The PDK used here is IHP SG13G2 with a modified .lib file: the timing, capacitance and power values were changed, while the .lef, .gds and wire RC files are unchanged. All results below are for the modified .lib, and differ from what the original PDK gives.

## config.mk

```make
export PLATFORM = ihp-sg13g2
export DESIGN_NAME = inst_fetch_unit
export DESIGN_NICKNAME = d
export VERILOG_FILES = /design/src/rtl/ifu_pkg.sv /design/src/rtl/ifu_timeout_ctr.sv /design/src/rtl/inst_fetch_unit.sv
export SDC_FILE = /design/constraint.sdc
export NUM_CORES = 1
export LEC_CHECK = 0
export BUFFER_PORTS_ARGS = -buffer_cell sg13g2_buf_2
export CAP_MARGIN = 5
export CORE_MARGIN = 20
export CORE_UTILIZATION = 39
export CTS_CLUSTER_DIAMETER = 60
export DETAILED_ROUTE_END_ITERATION = 8
export GPL_TIMING_DRIVEN = 0
export LIB_FILES = /design/modified/sg13g2_stdcell_typ_1p20V_25C.lib
export PLACE_DENSITY = 0.78
export SLEW_MARGIN = 20
export SYNTH_ARGS = -nofsm -noshare
export SYNTH_HDL_FRONTEND = slang
export SYNTH_SLANG_ARGS = --single-unit
export TNS_END_PERCENT = 10
```

## constraint.sdc

```tcl
create_clock -name clk -period 1.4 [get_ports clk]
set_input_delay 0.07 -clock clk [delete_from_list [all_inputs] [get_ports clk]]
set_output_delay 0.07 -clock clk [all_outputs]
set_load 0.02 [all_outputs]
```

## src/rtl/ifu_pkg.sv

```systemverilog
// rtl/ifu_pkg.sv - shared FSM encoding, NOP constant and instruction field positions for the fetch unit
package ifu_pkg;

  typedef enum logic [1:0] {
    ST_IDLE  = 2'd0,
    ST_REQ   = 2'd1,
    ST_VALID = 2'd2,
    ST_ERR   = 2'd3
  } ifu_state_e;

  localparam logic [31:0] NOP = 32'h0000_0000;

  localparam int OPCODE_MSB = 31;
  localparam int OPCODE_LSB = 26;
  localparam int FIELD_MSB  = 25;
  localparam int FIELD_LSB  = 0;
  localparam int FUNC_MSB   = 5;
  localparam int FUNC_LSB   = 0;

endpackage

```

## src/rtl/ifu_timeout_ctr.sv

```systemverilog
// rtl/ifu_timeout_ctr.sv - REQ wait counter; expire flags the last permitted REQ cycle without ack
module ifu_timeout_ctr #(
  parameter int TIMEOUT = 16
) (
  input  logic clk,
  input  logic rst,
  input  logic clear,
  input  logic count,
  output logic expire
);

  logic [7:0] cnt;

  always_ff @(posedge clk or negedge rst) begin
    if (!rst) begin
      cnt <= 8'd0;
    end else if (clear) begin
      cnt <= 8'd0;
    end else if (count) begin
      cnt <= cnt + 8'd1;
    end
  end

  // cnt holds the number of unacked REQ cycles already elapsed
  assign expire = (cnt == 8'(TIMEOUT - 1));

endmodule

```

## src/rtl/inst_fetch_unit.sv

```systemverilog
// rtl/inst_fetch_unit.sv - instruction fetch FSM with IR and retire counter; IFU_TIMEOUT_EN enables fetch timeout
module inst_fetch_unit
  import ifu_pkg::*;
#(
  parameter int TIMEOUT = 16
) (
  input  logic        clk,
  input  logic        rst,
  input  logic        ifu_en,
  input  logic [31:0] PC_out,
  output logic        imem_req,
  output logic [31:0] imem_addr,
  input  logic        imem_ack,
  input  logic [31:0] imem_data,
  output logic [31:0] inst_out,
  output logic [25:0] inst_field,
  output logic [5:0]  opcode,
  output logic [5:0]  func,
  output logic        inst_valid,
  output logic        cpu_stall,
  output logic        fetch_err,
  output logic [31:0] retired_cnt
);

  ifu_state_e state, state_nxt;
  logic       armed;
  logic       expire;

`ifdef IFU_TIMEOUT_EN
  ifu_timeout_ctr #(.TIMEOUT(TIMEOUT)) u_timeout (
    .clk    (clk),
    .rst    (rst),
    .clear  (state != ST_REQ),
    .count  ((state == ST_REQ) && !imem_ack),
    .expire (expire)
  );
`else
  logic unused_timeout;
  assign unused_timeout = (TIMEOUT > 0);
  assign expire         = 1'b0;
`endif

  // armed delays the first request to the second edge after reset release
  always_ff @(posedge clk or negedge rst) begin
    if (!rst) begin
      state <= ST_IDLE;
      armed <= 1'b0;
    end else begin
      state <= state_nxt;
      armed <= 1'b1;
    end
  end

  always_comb begin
    state_nxt = state;
    unique case (state)
      ST_IDLE:  if (ifu_en && armed) state_nxt = ST_REQ;
      ST_REQ: begin
        if (imem_ack)    state_nxt = ST_VALID;
        else if (expire) state_nxt = ST_ERR;
      end
      ST_VALID: state_nxt = ifu_en ? ST_REQ : ST_IDLE;
      ST_ERR:   state_nxt = ST_ERR;
      default:  state_nxt = ST_IDLE;
    endcase
  end

  always_comb begin
    imem_req   = 1'b0;
    inst_valid = 1'b0;
    cpu_stall  = 1'b1;
    fetch_err  = 1'b0;
    unique case (state)
      ST_IDLE:  ;
      ST_REQ:   imem_req = 1'b1;
      ST_VALID: begin
        inst_valid = 1'b1;
        cpu_stall  = 1'b0;
      end
`ifdef IFU_TIMEOUT_EN
      ST_ERR:   fetch_err = 1'b1;
`else
      ST_ERR:   ;
`endif
      default:  ;
    endcase
  end

  assign imem_addr = imem_req ? PC_out : 32'h0000_0000;

  always_ff @(posedge clk or negedge rst) begin
    if (!rst) begin
      inst_out    <= NOP;
      retired_cnt <= 32'h0000_0000;
    end else begin
      if (state == ST_REQ && imem_ack) inst_out <= imem_data;
      if (state == ST_VALID)           retired_cnt <= retired_cnt + 32'd1;
    end
  end

  assign opcode     = inst_out[OPCODE_MSB:OPCODE_LSB];
  assign inst_field = inst_out[FIELD_MSB:FIELD_LSB];
  assign func       = inst_out[FUNC_MSB:FUNC_LSB];

endmodule

```

## ihp-sg13g2_excerpts/config.mk

```make
# Excerpt of ihp-sg13g2/config.mk
# A value set with ?= is a default, which the design's own settings replace.
export DONT_USE_CELLS += \
sg13g2_lgcp_1 \
sg13g2_sighold \
sg13g2_slgcp_1 \
sg13g2_dfrbp_2
export CORE_MARGIN ?= 17.5
export PLACE_DENSITY ?= 0.65
export MIN_ROUTING_LAYER    ?= Metal2
export MAX_ROUTING_LAYER    ?= Metal5
```

## ihp-sg13g2_excerpts/tech.lef

```lef
# Excerpt of ihp-sg13g2/lef/sg13g2_tech.lef
LAYER Metal1
  TYPE ROUTING ;
  DIRECTION HORIZONTAL ;
  PITCH 0.42 ;
  WIDTH 0.16 ;
END Metal1
LAYER Metal2
  TYPE ROUTING ;
  DIRECTION VERTICAL ;
  PITCH 0.48 ;
  WIDTH 0.20 ;
END Metal2
LAYER Metal3
  TYPE ROUTING ;
  DIRECTION HORIZONTAL ;
  PITCH 0.42 ;
  WIDTH 0.20 ;
END Metal3
LAYER Metal4
  TYPE ROUTING ;
  DIRECTION VERTICAL ;
  PITCH 0.48 ;
  WIDTH 0.20 ;
END Metal4
LAYER Metal5
  TYPE ROUTING ;
  DIRECTION HORIZONTAL ;
  PITCH 0.42 ;
  WIDTH 0.20 ;
END Metal5
# Excerpt of ihp-sg13g2/lef/sg13g2_stdcell.lef
SITE CoreSite
  CLASS CORE ;
  SIZE 0.48 BY 3.78 ;
END CoreSite
```

## ihp-sg13g2_excerpts/setRC.tcl

```tcl
# Excerpt of ihp-sg13g2/setRC.tcl
# Resistance in kohm and capacitance in pF, per um of wire. Final timing uses extracted values instead.
set_layer_rc -layer Metal2 -resistance 2.53519E-03 -capacitance 1.69121E-04
set_layer_rc -layer Metal3 -resistance 1.54329E-03 -capacitance 1.82832E-04
set_layer_rc -layer Metal4 -resistance 6.31424E-04 -capacitance 1.66454E-04
set_layer_rc -layer Metal5 -resistance 6.84051E-04 -capacitance 8.57431E-05
set_wire_rc -signal -resistance 2.07259E-03 -capacitance 1.73072E-04
set_wire_rc -clock -resistance 2.48603E-03 -capacitance 1.44812E-04
```

## ihp-sg13g2_excerpts/modified/cells.lib

```liberty
/* Modified .lib (not the original IHP SG13G2 values) */
/* An excerpt, not the whole library; the values are the modified ones that the flow read. Cells:
   for some kinds of gate, the type with the most total area after synthesis (run 1). It also covers
   part of the worst setup path after synthesis (run 1). Some of that path's arcs have their delay
   table, with only the index points near the path's slews and loads. Of an arc's conditions, only
   those that set its delay on the path are kept. Further tables are examples, with their first few
   index points only. Everything else is left out. */
/* /design/modified/sg13g2_stdcell_typ_1p20V_25C.lib (modified) */
library (sg13g2_stdcell_typ_1p20V_25C) {
  delay_model : table_lookup;
  capacitive_load_unit (1,pf);
  leakage_power_unit : "1pW";
  time_unit : "1ns";
  voltage_unit : "1V";
  nom_voltage : 1.2;
  power_lut_template (POWER_7x7ds1) {
    variable_1 : input_transition_time;
    variable_2 : total_output_net_capacitance;
  }
  lu_table_template (TIMING_DELAY_7x7ds1) {
    variable_1 : input_net_transition;
    variable_2 : total_output_net_capacitance;
  }
  power_lut_template (passive_POWER_7x1ds1) {
    variable_1 : input_transition_time;
  }
  cell (sg13g2_a21oi_1) {
    area : 9.072;
    cell_leakage_power : 152.254;
    pin (Y) {
      direction : "output";
      function : "!((A1*A2)+B1)";
      max_capacitance : 0.3;
      timing () {
        related_pin : "A1";
        timing_sense : negative_unate;
        timing_type : combinational;
        cell_rise (TIMING_DELAY_7x7ds1) {
          index_1 ("0.0186, 0.0966");
          index_2 ("0.001, 0.0234, 0.039");
          values ( \
            "0.0656743, 0.250184, 0.37623", \
            "0.101707, 0.295627, 0.422267" \
          );
        }
      }
    }
    pin (A1) {
      direction : "input";
      capacitance : 0.00319476;
    }
    pin (A2) {
      direction : "input";
      capacitance : 0.00323246;
    }
    pin (B1) {
      direction : "input";
      capacitance : 0.00305099;
    }
  }
  cell (sg13g2_and2_1) {
    area : 9.072;
    cell_leakage_power : 118.345;
    pin (X) {
      direction : "output";
      function : "(A*B)";
      max_capacitance : 0.3;
      timing () {
        related_pin : "A";
        timing_sense : positive_unate;
        timing_type : combinational;
        cell_rise (TIMING_DELAY_7x7ds1) {
          index_1 ("0.0186, 0.0966");
          index_2 ("0.001, 0.0234");
          values ( \
            "0.105413, 0.21478", \
            "0.156595, 0.26751" \
          );
        }
      }
    }
    pin (A) {
      direction : "input";
      capacitance : 0.00246628;
    }
    pin (B) {
      direction : "input";
      capacitance : 0.00246004;
    }
  }
  cell (sg13g2_buf_1) {
    area : 7.2576;
    cell_leakage_power : 99.2853;
    pin (X) {
      direction : "output";
      function : "A";
      max_capacitance : 0.3;
      internal_power () {
        related_pin : "A";
        rise_power (POWER_7x7ds1) {
          index_1 ("0.0186, 0.0966");
          index_2 ("0.001, 0.0234");
          values ( \
            "0.00480011, 0.00514451", \
            "0.00457216, 0.00485445" \
          );
        }
      }
    }
    pin (A) {
      direction : "input";
      capacitance : 0.00233129;
    }
  }
  cell (sg13g2_buf_2) {
    area : 9.072;
    pin (X) {
      direction : "output";
      function : "A";
      max_capacitance : 0.6;
      timing () {
        related_pin : "A";
        timing_sense : positive_unate;
        timing_type : combinational;
        cell_fall (TIMING_DELAY_7x7ds1) {
          index_1 ("0.0186, 0.0966");
          index_2 ("0.001, 0.0468, 0.078");
          values ( \
            "0.0738677, 0.148307, 0.190824", \
            "0.117768, 0.19378, 0.2364" \
          );
        }
      }
    }
    pin (A) {
      direction : "input";
      capacitance : 0.00269784;
    }
  }
  cell (sg13g2_dfrbpq_1) {
    area : 48.9888;
    cell_leakage_power : 663.671;
    pin (Q) {
      direction : "output";
      function : "IQ";
      max_capacitance : 0.3;
      timing () {
        related_pin : "CLK";
        timing_sense : non_unate;
        timing_type : rising_edge;
        cell_fall (TIMING_DELAY_7x7ds1) {
          index_1 ("0.0186, 0.0966, 0.174");
          index_2 ("0.001, 0.0234");
          values ( \
            "0.155828, 0.211209", \
            "0.193813, 0.249322", \
            "0.219349, 0.274828" \
          );
        }
      }
    }
    pin (CLK) {
      direction : "input";
      capacitance : 0.0026035;
      internal_power () {
        rise_power (passive_POWER_7x1ds1) {
          index_1 ("0.0186, 0.0966");
          values ( \
            "0.00894791, 0.00863501" \
          );
        }
      }
    }
    pin (D) {
      direction : "input";
      capacitance : 0.00133444;
    }
    pin (RESET_B) {
      direction : "input";
      capacitance : 0.00478146;
    }
    ff (IQ,IQN) {
      clear : "RESET_B'";
      clocked_on : "CLK";
      next_state : "D";
    }
  }
  cell (sg13g2_inv_1) {
    area : 5.4432;
    cell_leakage_power : 51.0326;
    pin (Y) {
      direction : "output";
      function : "!(A)";
      max_capacitance : 0.3;
      timing () {
        related_pin : "A";
        timing_sense : negative_unate;
        timing_type : combinational;
        cell_rise (TIMING_DELAY_7x7ds1) {
          index_1 ("0.0966, 0.174");
          index_2 ("0.0234, 0.039");
          values ( \
            "0.173235, 0.234385", \
            "0.219001, 0.287282" \
          );
        }
      }
    }
    pin (A) {
      direction : "input";
      capacitance : 0.00266673;
    }
  }
  cell (sg13g2_mux2_1) {
    area : 18.144;
    cell_leakage_power : 295.607;
    pin (X) {
      direction : "output";
      function : "(!S*A0)+(S*A1)";
      max_capacitance : 0.3;
      timing () {
        related_pin : "A0";
        timing_sense : positive_unate;
        timing_type : combinational;
        cell_rise (TIMING_DELAY_7x7ds1) {
          index_1 ("0.0186, 0.0966, 0.174");
          index_2 ("0.001, 0.0234");
          values ( \
            "0.0754296, 0.142855", \
            "0.109336, 0.177079", \
            "0.13241, 0.201005" \
          );
        }
      }
      internal_power () {
        related_pin : "S";
        rise_power (POWER_7x7ds1) {
          index_1 ("0.0186, 0.0966, 0.174");
          index_2 ("0.001, 0.0234");
          values ( \
            "0.0058999, 0.00614729", \
            "0.00584053, 0.00607537", \
            "0.00582025, 0.00600907" \
          );
        }
      }
    }
    pin (A0) {
      direction : "input";
      capacitance : 0.00236347;
    }
    pin (A1) {
      direction : "input";
      capacitance : 0.00245192;
    }
    pin (S) {
      direction : "input";
      capacitance : 0.00429276;
    }
  }
  cell (sg13g2_nand2_1) {
    area : 7.2576;
    cell_leakage_power : 71.4961;
    pin (Y) {
      direction : "output";
      function : "!(A*B)";
      max_capacitance : 0.3;
    }
    pin (A) {
      direction : "input";
      capacitance : 0.00271277;
    }
    pin (B) {
      direction : "input";
      capacitance : 0.00279943;
    }
  }
  cell (sg13g2_nand2b_2) {
    area : 14.5152;
    pin (Y) {
      direction : "output";
      function : "!(!A_N*B)";
      max_capacitance : 0.6;
      timing () {
        related_pin : "A_N";
        timing_sense : positive_unate;
        timing_type : combinational;
        cell_fall (TIMING_DELAY_7x7ds1) {
          index_1 ("0.0186, 0.0966, 0.174");
          index_2 ("0.001, 0.0468, 0.078");
          values ( \
            "0.0901086, 0.201409, 0.272822", \
            "0.130954, 0.242495, 0.314", \
            "0.158937, 0.271851, 0.343381" \
          );
        }
      }
    }
    pin (A_N) {
      direction : "input";
      capacitance : 0.0020677;
    }
    pin (B) {
      direction : "input";
      capacitance : 0.00527872;
    }
  }
  cell (sg13g2_nor2_1) {
    area : 7.2576;
    cell_leakage_power : 107.801;
    pin (Y) {
      direction : "output";
      function : "!(A+B)";
      max_capacitance : 0.3;
    }
    pin (A) {
      direction : "input";
      capacitance : 0.00234132;
    }
    pin (B) {
      direction : "input";
      capacitance : 0.00224768;
    }
  }
  cell (sg13g2_nor4_2) {
    area : 21.7728;
    pin (Y) {
      direction : "output";
      function : "!(A+B+C+D)";
      max_capacitance : 0.6;
      timing () {
        related_pin : "C";
        timing_sense : negative_unate;
        timing_type : combinational;
        cell_rise (TIMING_DELAY_7x7ds1) {
          index_1 ("0.0186, 0.0966, 0.174");
          index_2 ("0.001, 0.0468");
          values ( \
            "0.0805108, 0.322525", \
            "0.101345, 0.345514", \
            "0.11535, 0.366887" \
          );
        }
      }
    }
    pin (A) {
      direction : "input";
      capacitance : 0.00443434;
    }
    pin (B) {
      direction : "input";
      capacitance : 0.00440221;
    }
    pin (C) {
      direction : "input";
      capacitance : 0.00436749;
    }
    pin (D) {
      direction : "input";
      capacitance : 0.00426116;
    }
  }
  cell (sg13g2_o21ai_1) {
    area : 9.072;
    cell_leakage_power : 148.169;
    pin (Y) {
      direction : "output";
      function : "!((A1+A2)*B1)";
      max_capacitance : 0.3;
      timing () {
        related_pin : "A1";
        timing_sense : negative_unate;
        timing_type : combinational;
        cell_rise (TIMING_DELAY_7x7ds1) {
          index_1 ("0.0186, 0.0966");
          index_2 ("0.001, 0.0234");
          values ( \
            "0.100262, 0.33544", \
            "0.143022, 0.384048" \
          );
        }
      }
    }
    pin (A1) {
      direction : "input";
      capacitance : 0.00357384;
    }
    pin (A2) {
      direction : "input";
      capacitance : 0.00354104;
    }
    pin (B1) {
      direction : "input";
      capacitance : 0.00340221;
    }
  }
  cell (sg13g2_or3_2) {
    area : 14.5152;
    cell_leakage_power : 212.981;
    pin (X) {
      direction : "output";
      function : "(A+B+C)";
      max_capacitance : 0.6;
      timing () {
        related_pin : "A";
        timing_sense : positive_unate;
        timing_type : combinational;
        cell_rise (TIMING_DELAY_7x7ds1) {
          index_1 ("0.0186, 0.0966");
          index_2 ("0.001, 0.0468");
          values ( \
            "0.0953199, 0.189601", \
            "0.151354, 0.24654" \
          );
        }
      }
    }
    pin (A) {
      direction : "input";
      capacitance : 0.00230126;
    }
    pin (B) {
      direction : "input";
      capacitance : 0.00224417;
    }
    pin (C) {
      direction : "input";
      capacitance : 0.00213307;
    }
  }
  cell (sg13g2_tiehi) {
    area : 7.2576;
    cell_leakage_power : 60.9694;
    pin (L_HI) {
      direction : "output";
      function : "1";
    }
  }
  cell (sg13g2_xnor2_1) {
    area : 14.5152;
    cell_leakage_power : 227.877;
    pin (Y) {
      direction : "output";
      function : "!(A^B)";
      max_capacitance : 0.3;
      timing () {
        related_pin : "B";
        timing_sense : positive_unate;
        timing_type : combinational;
        when : "A";
        cell_fall (TIMING_DELAY_7x7ds1) {
          index_1 ("0.0186, 0.0966");
          index_2 ("0.001, 0.0234");
          values ( \
            "0.110787, 0.251313", \
            "0.160095, 0.304336" \
          );
        }
      }
    }
    pin (A) {
      direction : "input";
      capacitance : 0.00624019;
    }
    pin (B) {
      direction : "input";
      capacitance : 0.00564802;
    }
  }
}
```

Results with the modified .lib:
# [After elaboration in Yosys (flattened, before gate mapping)]
# Cells that the tools add are included.
[word_totals] regBits=67 latch_bits=0 ram_bits=0 mem_bits_ro=0 inputBits=68 out_inout_bits=138 wordCells=22 memories=0
[classes] add_sub_neg=1 multipliers=0 div=0 magnitude_cmp=0 n_eq_ne=5 n_shift=0 muxes=8 bitwise_logic=0 n_reduce_logical=4
[op_table] cell="adder 32 x 1 -> 32 bit (second input constant)" count=1
[op_table] cell="2-to-1 mux 32 bit" count=1
[op_table] cell="one-hot mux 2 bit (4 select lines)" count=1
[op_table] cell="equality test 2 bit (second input constant)" count=2
[op_table] cell="2-to-1 mux 1 bit" count=4
[op_table] cell="2-to-1 mux 2 bit" count=2
[op_table] cell="inequality test 2 bit (second input constant)" count=2
[op_table] cell="equality test 2 x 1 -> 1 bit (second input constant)" count=1
[op_table] cell="logical AND 1 bit" count=2
[op_table] cell="logical NOT 2 bit" count=1
[op_table] cell="AND reduction 2 bit" count=1

# [Logic depth before layout (Yosys ltp)]
# Gate-level depths: netlist (run 1).
[depth] ltp_word=3 ltp_mapped=7 depth_no_buf=6

# [Worst setup path after synthesis (run 1)]
# OpenSTA, ideal clock, no wires.
[synth_timing] path_kind="register -> register" start="register state[0]" end="register retired_cnt[31]" setup_time_ns=0.133 arrival_time_ns=1.308 t_required_ns=1.267 path_slack_ns=-0.041 path_stages_with_launch=8 n_path_buf=1 synth_period_minus_slack_ns=1.441 path_cell_list="dfrbpq_1 nand2b_2 inv_1 nand4_1 buf_2 nor4_2 nand3_1 xnor2_1"
[synth_between] elab_chain_cells=1
[synth_lines] item="from (decl)" line="inst_fetch_unit.sv:25" rtl="ifu_state_e state, state_nxt;"
[synth_lines] item="from (signal assigned)" line="inst_fetch_unit.sv:49" rtl="state <= state_nxt;"
[synth_lines] item="equality test 2 bit" line="inst_fetch_unit.sv:97" rtl="if (state == ST_VALID) retired_cnt <= retired_cnt + 32'd1;"
[synth_lines] item="to (signal assigned)" line="inst_fetch_unit.sv:97"
[synth_lines] item="to (decl)" line="inst_fetch_unit.sv:22" rtl="output logic [31:0] retired_cnt"
# No other way between the ends.
# A chain may end at the register's enable or synchronous reset.

# [Final worst setup path (run 1)]
[layout_timing] start="register retired_cnt[17]" end="register retired_cnt[31]"
[layout_between] elab_chain_cells=1
[layout_lines] item="adder 32 x 1 -> 32 bit" line="inst_fetch_unit.sv:97"
# No other way between the ends.

# [Cells and area after synthesis (run 1), for the excerpt's cell types]
[synth_cell_usage] cell_type="dfrbpq_1" count=67 total_area_um2=3282.2
[synth_cell_usage] cell_type="mux2_1" count=32 total_area_um2=580.6
[synth_cell_usage] cell_type="buf_1" count=47 total_area_um2=341.1
[synth_cell_usage] cell_type="and2_1" count=34 total_area_um2=308.4
[synth_cell_usage] cell_type="xnor2_1" count=20 total_area_um2=290.3
[synth_cell_usage] cell_type="nand2_1" count=14 total_area_um2=101.6
[synth_cell_usage] cell_type="nor2_1" count=8 total_area_um2=58.1
[synth_cell_usage] cell_type="inv_1" count=8 total_area_um2=43.5
[synth_cell_usage] cell_type="nor4_2" count=2 total_area_um2=43.5
[synth_cell_usage] cell_type="o21ai_1" count=2 total_area_um2=18.1
[synth_cell_usage] cell_type="nand2b_2" count=1 total_area_um2=14.5
[synth_cell_usage] cell_type="or3_2" count=1 total_area_um2=14.5
[synth_cell_usage] cell_type="a21oi_1" count=1 total_area_um2=9.1
[synth_cell_usage] cell_type="buf_2" count=1 total_area_um2=9.1
[synth_cell_usage] cell_type="tiehi" count=1 total_area_um2=7.3
[synth_cell_usage] cell_type="other types (10)" count=40 total_area_um2=468.1
[synth_cell_usage] cell_type="all cells" count=279 total_area_um2=5590.2

# [Worst setup path after synthesis (run 1), arc by arc]
# OpenSTA, ideal clock, no wires.
[synth_launch] path_kind="register -> register" launch_clk_at_ns=0.0000
[synth_arcs] cell_type="dfrbpq_1" pins="CLK to Q" edge_in_out="rise to fall" in_slew_ns=0.0000 fanout=6 output_load_pF=0.0156 arc_delay_ns=0.1828
[synth_arcs] cell_type="nand2b_2" pins="A_N to Y" edge_in_out="fall to fall" in_slew_ns=0.0568 fanout=6 output_load_pF=0.0352 arc_delay_ns=0.1935
[synth_arcs] cell_type="inv_1" pins="A to Y" edge_in_out="fall to rise" in_slew_ns=0.1277 fanout=3 output_load_pF=0.0258 arc_delay_ns=0.2016
[synth_arcs] cell_type="nand4_1" pins="B to Y" edge_in_out="rise to fall" in_slew_ns=0.1718 fanout=1 output_load_pF=0.0026 arc_delay_ns=0.1385
[synth_arcs] cell_type="buf_2" pins="A to X" edge_in_out="fall to fall" in_slew_ns=0.0940 fanout=7 output_load_pF=0.0213 arc_delay_ns=0.1500
[synth_arcs] cell_type="nor4_2" pins="C to Y" edge_in_out="fall to rise" in_slew_ns=0.0568 fanout=3 output_load_pF=0.0116 arc_delay_ns=0.1470
[synth_arcs] cell_type="nand3_1" pins="C to Y" edge_in_out="rise to fall" in_slew_ns=0.1508 fanout=1 output_load_pF=0.0056 arc_delay_ns=0.1340
[synth_arcs] cell_type="xnor2_1" pins="B to Y" edge_in_out="fall to fall" in_slew_ns=0.0937 fanout=1 output_load_pF=0.0013 arc_delay_ns=0.1604
[synth_capture] arrival_time_ns=1.3078 t_required_ns=1.2670 path_slack_ns=-0.0409

Results with the modified .lib:
==> results of run 1 <==
-- final cells by class --
| class | instances | area share, % |
|---|---|---|
| Buffer | 47 | 3.85 |
| Inverter | 8 | 0.499 |
| Tie cell | 2 | 0.160 |
| Clock buffer | 30 | 5.61 |
| Timing Repair Buffer | 296 | 32.1 |
| Sequential cell | 67 | 36.5 |
| Multi-Input combinational cell | 154 | 21.3 |
-- critical path, cell delays in order, from the launching register on --
cell	delay, ps
dfrbpq_2	200
nand4_1	180
buf_1	150
buf_1	100
or2_1	160
nor4_2	180
nand3_1	150
xnor2_1	180
-- cells in the mapped netlist --
| cell type | number |
|---|---|
| a21oi_1 | 1 |
| and2_1 | 34 |
| and4_1 | 4 |
| buf_1 | 47 |
| buf_2 | 1 |
| dfrbpq_1 | 67 |
| inv_1 | 8 |
| mux2_1 | 32 |
| nand2_1 | 14 |
| nand2b_2 | 1 |
| nand3_1 | 5 |
| nand4_1 | 9 |
| nor2_1 | 8 |
| nor2b_1 | 1 |
| nor3_1 | 5 |
| nor4_1 | 1 |
| nor4_2 | 2 |
| o21ai_1 | 2 |
| or2_1 | 1 |
| or2_2 | 1 |
| or3_2 | 1 |
| tiehi | 1 |
| tielo | 1 |
| xnor2_1 | 20 |
| xor2_1 | 12 |
-- metrics by stage --
step           setup WS (ps)  cells  util (%)  setup TNS (ps)
2_1_floorplan           1.13    279         -               0
3_3_place_gp           -53.8    483      54.9           -89.3
3_5_place_dp           -84.2    501      55.9            -753
4_1_cts                -18.6    571      64.8           -54.4
5_1_grt                 -147    604      67.1           -1410
6_report               -38.2    604      67.1           -38.2
-- repair_timing --
action                     in CTS  in global routing
gates resized for setup        15                 20
pin swaps                       5                 23
setup endpoints to repair      63                 48
hold buffers                   37                  1
hold endpoints to repair       34                  2
setup buffers                   4                 32
-- report_power, final --
group | switching [mW] | internal [mW]
logic | 1.72 | 1.31
clock network | 0.529 | 0.876
registers | 0.291 | 2.73
total | 2.54 | 4.92
-- layer usage --
layer   wire length [um]  track usage [%]  part of all wire (%)  vias to the layer above
Metal1                 -                -                     -                     1575
Metal2              8780             20.7                    53                     1348
Metal3              7580             13.7                    45                       61
Metal4               356                0                   2.1                        0
Metal5                 0                0                     0                        -
-- state kept, by name, indices dropped and copies added, names as in the netlist --
name	cells
armed	1
retired_cnt	32
state	2
inst_out	32
-- path summary, 6_finish.rpt --
check	slack, ps	start	cells after the start	endpoint
setup / recovery	-40	retired_cnt[17]	7	retired_cnt[31]
min in group asynchronous	460	rst	3	inst_out[8]
hold reg to reg	330	retired_cnt[26]	1	retired_cnt[26]
hold / removal	300	imem_data[25]	3	inst_out[25]
setup reg to reg	-40	retired_cnt[17]	7	retired_cnt[31]
max in group asynchronous	220	rst	5	retired_cnt[2]
-- cell families (layout without fill, tap and decap cells) --
logic type	count (synthesis)	after routing	synth area share (%)
and+or+nand+nor	87	87	14.8
AOI/OAI and AO/OA	3	3	0.487
xor gates and xnor gates	32	32	8.31
muxes	32	32	10.4
DFF	67	67	58.7
other	2	2	0.260
buffers and inverters	56	381	7.04
==> flow_summary.toml, run 1 <==
[outcome]
status = "complete, but fails checks"
failed_checks = "max-fanout violations, negative setup slack"

[route]
drcViolationCount = 0
wl_per_cell_um = 27.7
vias = 2984
avgViaCountPerCell = 4.94
firstDrtPassIters = 4
drtIter0Drc = 163
drt_wl_total_um = 16700
ant_nets = 0

[global_route]
grt_pass1_wl_um = 23600
antenna_found_initial = 0
grt_util_all_layers_pct = 8.40
grt_max_degree = 17
grt_overflow = 0
first_global_vias = 3013

[die]
rows = 30
dieHeight_um = 160
ioPinCount = 206
die_w_um = 160
start_util_pct = 41.2
coreArea_um2 = 13600
num_tap_cells = 0
die-area_um2 = 25500

[yosys]
ys_ff_latch = 67
syn_area_per_cell_um2 = 20.0
synth.area.top_cells = "dfrbpq_1 (59%), mux2_1 (10%), buf_1 (6.1%)"
yosysSeqAreaShare_pct = 58.7
yosysWarnings = 1
yosysTopAreaCell = "dfrbpq_1"
syn_inst = 279
synth_top_cell_area_share_pct = 58.7
synth_area_um2 = 5590
synth_nets = 347
synth.distinct_cells = 25

[cells_and_area]
final_nets = 661
ff_latch_area_um2 = 3310
syn_to_final_growth_pct = 62.6
most-common-layout-cells = "buf_2 (223), buf_1 (92), dfrbpq_1 (49), dlygate4sd3_1 (38), and2_1 (34)"
multi_input_comb_area_um2 = 1940
fin_area_um2 = 9090
drive_above_1_share_pct = 45.2
n_fill_cell = 624
layout_commonest_cell = "buf_2"
diodes = 0

[timing]
rsz0062_at_grt = "yes"
setup_ws_ps = -38.2
skew_ps = 3.22
finalSetupViolCount = 1
drv_fanout = 1
finalHoldViolations = 0
max_freq_ghz = 0.695
worstMarginPinSlew_ps = 273
final_max_slew_viol_count = 0
period_needed_ps = 1440
fin_crit_sh_pct = 103
max_slew_margin_pct = 89.1
hold_ws_ps = 300

[clock_network]
h-tree-depth = 4
clockBufferDepth = 2
cts.reportedPaths.clkPinSlew_ps = 40
cts_tree = "done"
clock_sinks = 67
worstSkewPairLatency_ps = 410
root_buffer = "buf_4"
numCtsBuffers = 17

[placed_design]
hpwl_um = 12400
gp_congestion = 0.656
io_buffers = 204
placed_area_um2 = 7570

[power]
power.total_mw = 7.46
ir_worst_vdd_uv = 11200
power_density_nw_per_um2 = 821
p_leak_nw = 381

[critical_path]
cp.arrival_ps = 1720
end_kind = "flop"
critPathLaunchType = "flop"
cp_max_fo = 3
critPathKind = "flop to flop"
required_ps = 1680

[run]
max_cap_viol_count = 0

[min_path]
min_path_type = "input port to flop"
Power figures use the tool's default switching activity.
==> inputs of run 2 (changes only) <==
Settings changed: ABC_AREA set to 1.
Results with the modified .lib:
==> flow_summary.toml, run 2 <==
[outcome]
status = "complete, but fails checks"
failed_checks = "max-fanout violations, negative setup slack"

[timing]
rsz0062_at_grt = "yes"
drv_fanout = 1
finalHoldViolations = 0
max_slew_margin_pct = 88.7
finalSetupViolCount = 40
final_max_slew_viol_count = 0
setup_ws_ps = -161
fin_crit_sh_pct = 112
max_freq_ghz = 0.641
worstMarginPinSlew_ps = 284
period_needed_ps = 1560
skew_ps = 3.73

[global_route]
grt_pass1_wl_um = 24300
grt_util_all_layers_pct = 8.63
grt_max_degree = 17
antenna_found_initial = 0
first_global_vias = 3201
grt_overflow = 0

[critical_path]
path_cells = "nand2_2, nor3_2, nand3_1, buf_1, buf_1, buf_2, buf_2, buf_1, buf_2, nor2_2, nand2_2, inv_2, nand2_2, xnor2_1"
end_kind = "flop"
required_ps = 1690
crit_path_max_incr_delay_ps = 210
cp_max_fo = 3
cp_top_family = "buffers and inverters"
cp.arrival_ps = 1850
critPathKind = "flop to flop"
cpMaxStageDelayCell = "dfrbpq_2"
critPathLaunchType = "flop"
crit_buf_inv = 7

[yosys]
synth_common_cells = "dfrbpq_1 (67), buf_1 (46), nor2b_1 (37)"
synth.area.top_cells = "dfrbpq_1 (58%), mux2_1 (10%), nor2b_1 (5.9%)"
yosysWarnings = 1
synth_area_um2 = 5670
syn_area_per_cell_um2 = 18.1
synth.distinct_cells = 23
ys_ff_latch = 67
yosysSeqAreaShare_pct = 57.9
synth_nets = 381
synth_flop_cell = "dfrbpq_1"
syn_inst = 313
synth_top_cell_area_share_pct = 57.9
yosysTopAreaCell = "dfrbpq_1"
yosys.cell_count.top_type = "dfrbpq_1"

[placed_design]
placed_area_um2 = 7650
hpwl_um = 12700
io_buffers = 204
gp_congestion = 0.660

[die]
start_util_pct = 40.3
ioPinCount = 206
dieHeight_um = 161
rows = 31
die_w_um = 161
die-area_um2 = 25800
coreArea_um2 = 14100
num_tap_cells = 0

[clock_network]
h-tree-depth = 4
clock_sinks = 67
clockBufferDepth = 2
numCtsBuffers = 17
cts_tree = "done"
worstSkewPairLatency_ps = 420
cts.reportedPaths.clkPinSlew_ps = 40
root_buffer = "buf_4"

[route]
avgViaCountPerCell = 4.93
firstDrtPassIters = 4
wl_per_cell_um = 27.1
vias = 3078
ant_nets = 0
drt_wl_total_um = 16900
drcViolationCount = 0
drtIter0Drc = 119

[power]
pwr-share-clk_pct = 19.5
p_comb_share_pct = 40.0
power_density_nw_per_um2 = 809
p_int_mw = 4.77
power_switching_mw = 2.56
seqPwrFrac_pct = 40.6
p_leak_nw = 408
ir_worst_vdd_uv = 16600
power.total_mw = 7.33
swShare_pct = 34.9

[cells_and_area]
drive_above_1_share_pct = 45.7
reg_top3 = "inst_out: 32 flops, retired_cnt: 32 flops, state: 2 flops"
layout_commonest_cell = "buf_2"
fin_area_um2 = 9060
syn_to_final_growth_pct = 59.8
multi_input_comb_area_um2 = 1930
diodes = 0
final_nets = 681
most-common-layout-cells = "buf_2 (230), buf_1 (74), dfrbpq_1 (62), nor2b_1 (37)"
n_fill_cell = 700
ff_latch_area_um2 = 3290

[min_path]
min_path_type = "input port to flop"

[run]
max_cap_viol_count = 0
[run 2: cell types whose count changed in the layout (fill, tap and decap cells not counted), sizes merged, moves of 5 or more]
cell         change
a21oi            +6
and2            -34
buf             -10
dlygate4sd3      -6
inv             +26
nand4            -7
nor2            +23
nor2b           +36
nor4             +5
xnor2            -5
xor2            -11
[run 2: timing repair]
item,CTS,global route
endpoints found under the hold margin,32,0
endpoints found under the setup margin,67,68
cloned,0,0
pin swaps,11,8
setup buffers,20,8
hold buffers,32,0
gates resized for setup,30,21
[run 2: layer usage]
layer / vias to the layer above / global-route usage (%) / part of all wire, % / wire length, um
Metal5: - / 0 / 0 / 0
Metal4: 0 / 0.123 / 1.6 / 268
Metal3: 50 / 13.1 / 44 / 7360
Metal2: 1411 / 22.5 / 55 / 9280
Metal1: 1617 / - / - / -
[run 2: tightest hold or removal path, delay by kind of cell]
| family | cells | cell delay (ps) |
|---|---|---|
| buffers and inverters | 3 | 220 |
| AND/OR/NAND/NOR | 1 | 30 |
| multiplexers | 1 | 120 |
[run 2: power groups by stage]
stage / registers [mW] / clock network (mW) / logic [mW]
after global placement: 2.96 / 0 / 2.67
after global routing: 3.03 / 1.54 / 3.13
final: 2.97 / 1.43 / 2.93
after CTS: 2.97 / 1.46 / 2.88
after floorplan: 3.22 / 0 / 1.22
after detailed placement: 2.99 / 0 / 2.76
[run 2: logic make-up after synthesis]
group,count (synthesis),synth area share [%]
muxes,32,10.2
other,2,0.256
AOI/OAI and AO/OA,10,1.66
DFF,67,57.9
xor gates and xnor gates,16,4.09
buffers and inverters,80,9.25
and+or+nand+nor,106,16.6
[run 2: area by class of cell]
type / count / share of cell area [%]
clock buffer: 30 / 5.63
inverter: 34 / 2.24
timing repair buffer: 281 / 30.5
sequential: 67 / 36.3
multi-input combinational: 164 / 21.3
buffer: 46 / 3.82
tie: 2 / 0.160
[run 2: path summary, 6_finish.rpt]
kind	to	cells after the start	from	slack (ps)
max in group asynchronous	inst_out[14]	5	rst	520
min	inst_out[14]	5	imem_ack	50
max	retired_cnt[9]	14	retired_cnt[1]	-160
min in group asynchronous	inst_out[29]	3	rst	200
min reg2reg	retired_cnt[11]	2	retired_cnt[11]	300
max reg2reg	retired_cnt[9]	14	retired_cnt[1]	-160
[run 2: stage by stage]
stage	setup TNS, ps	cells	setup WS (ps)	utilization [%]	hold WS, ps
2_1_floorplan	-2600	313	-283	-	168
3_3_place_gp	-6240	517	-509	53.5	269
3_5_place_dp	-9980	535	-548	54.4	269
4_1_cts	-1560	617	-201	63.5	62.3
5_1_grt	-8560	624	-316	64.5	35.3
6_report	-2930	624	-161	64.5	50.3
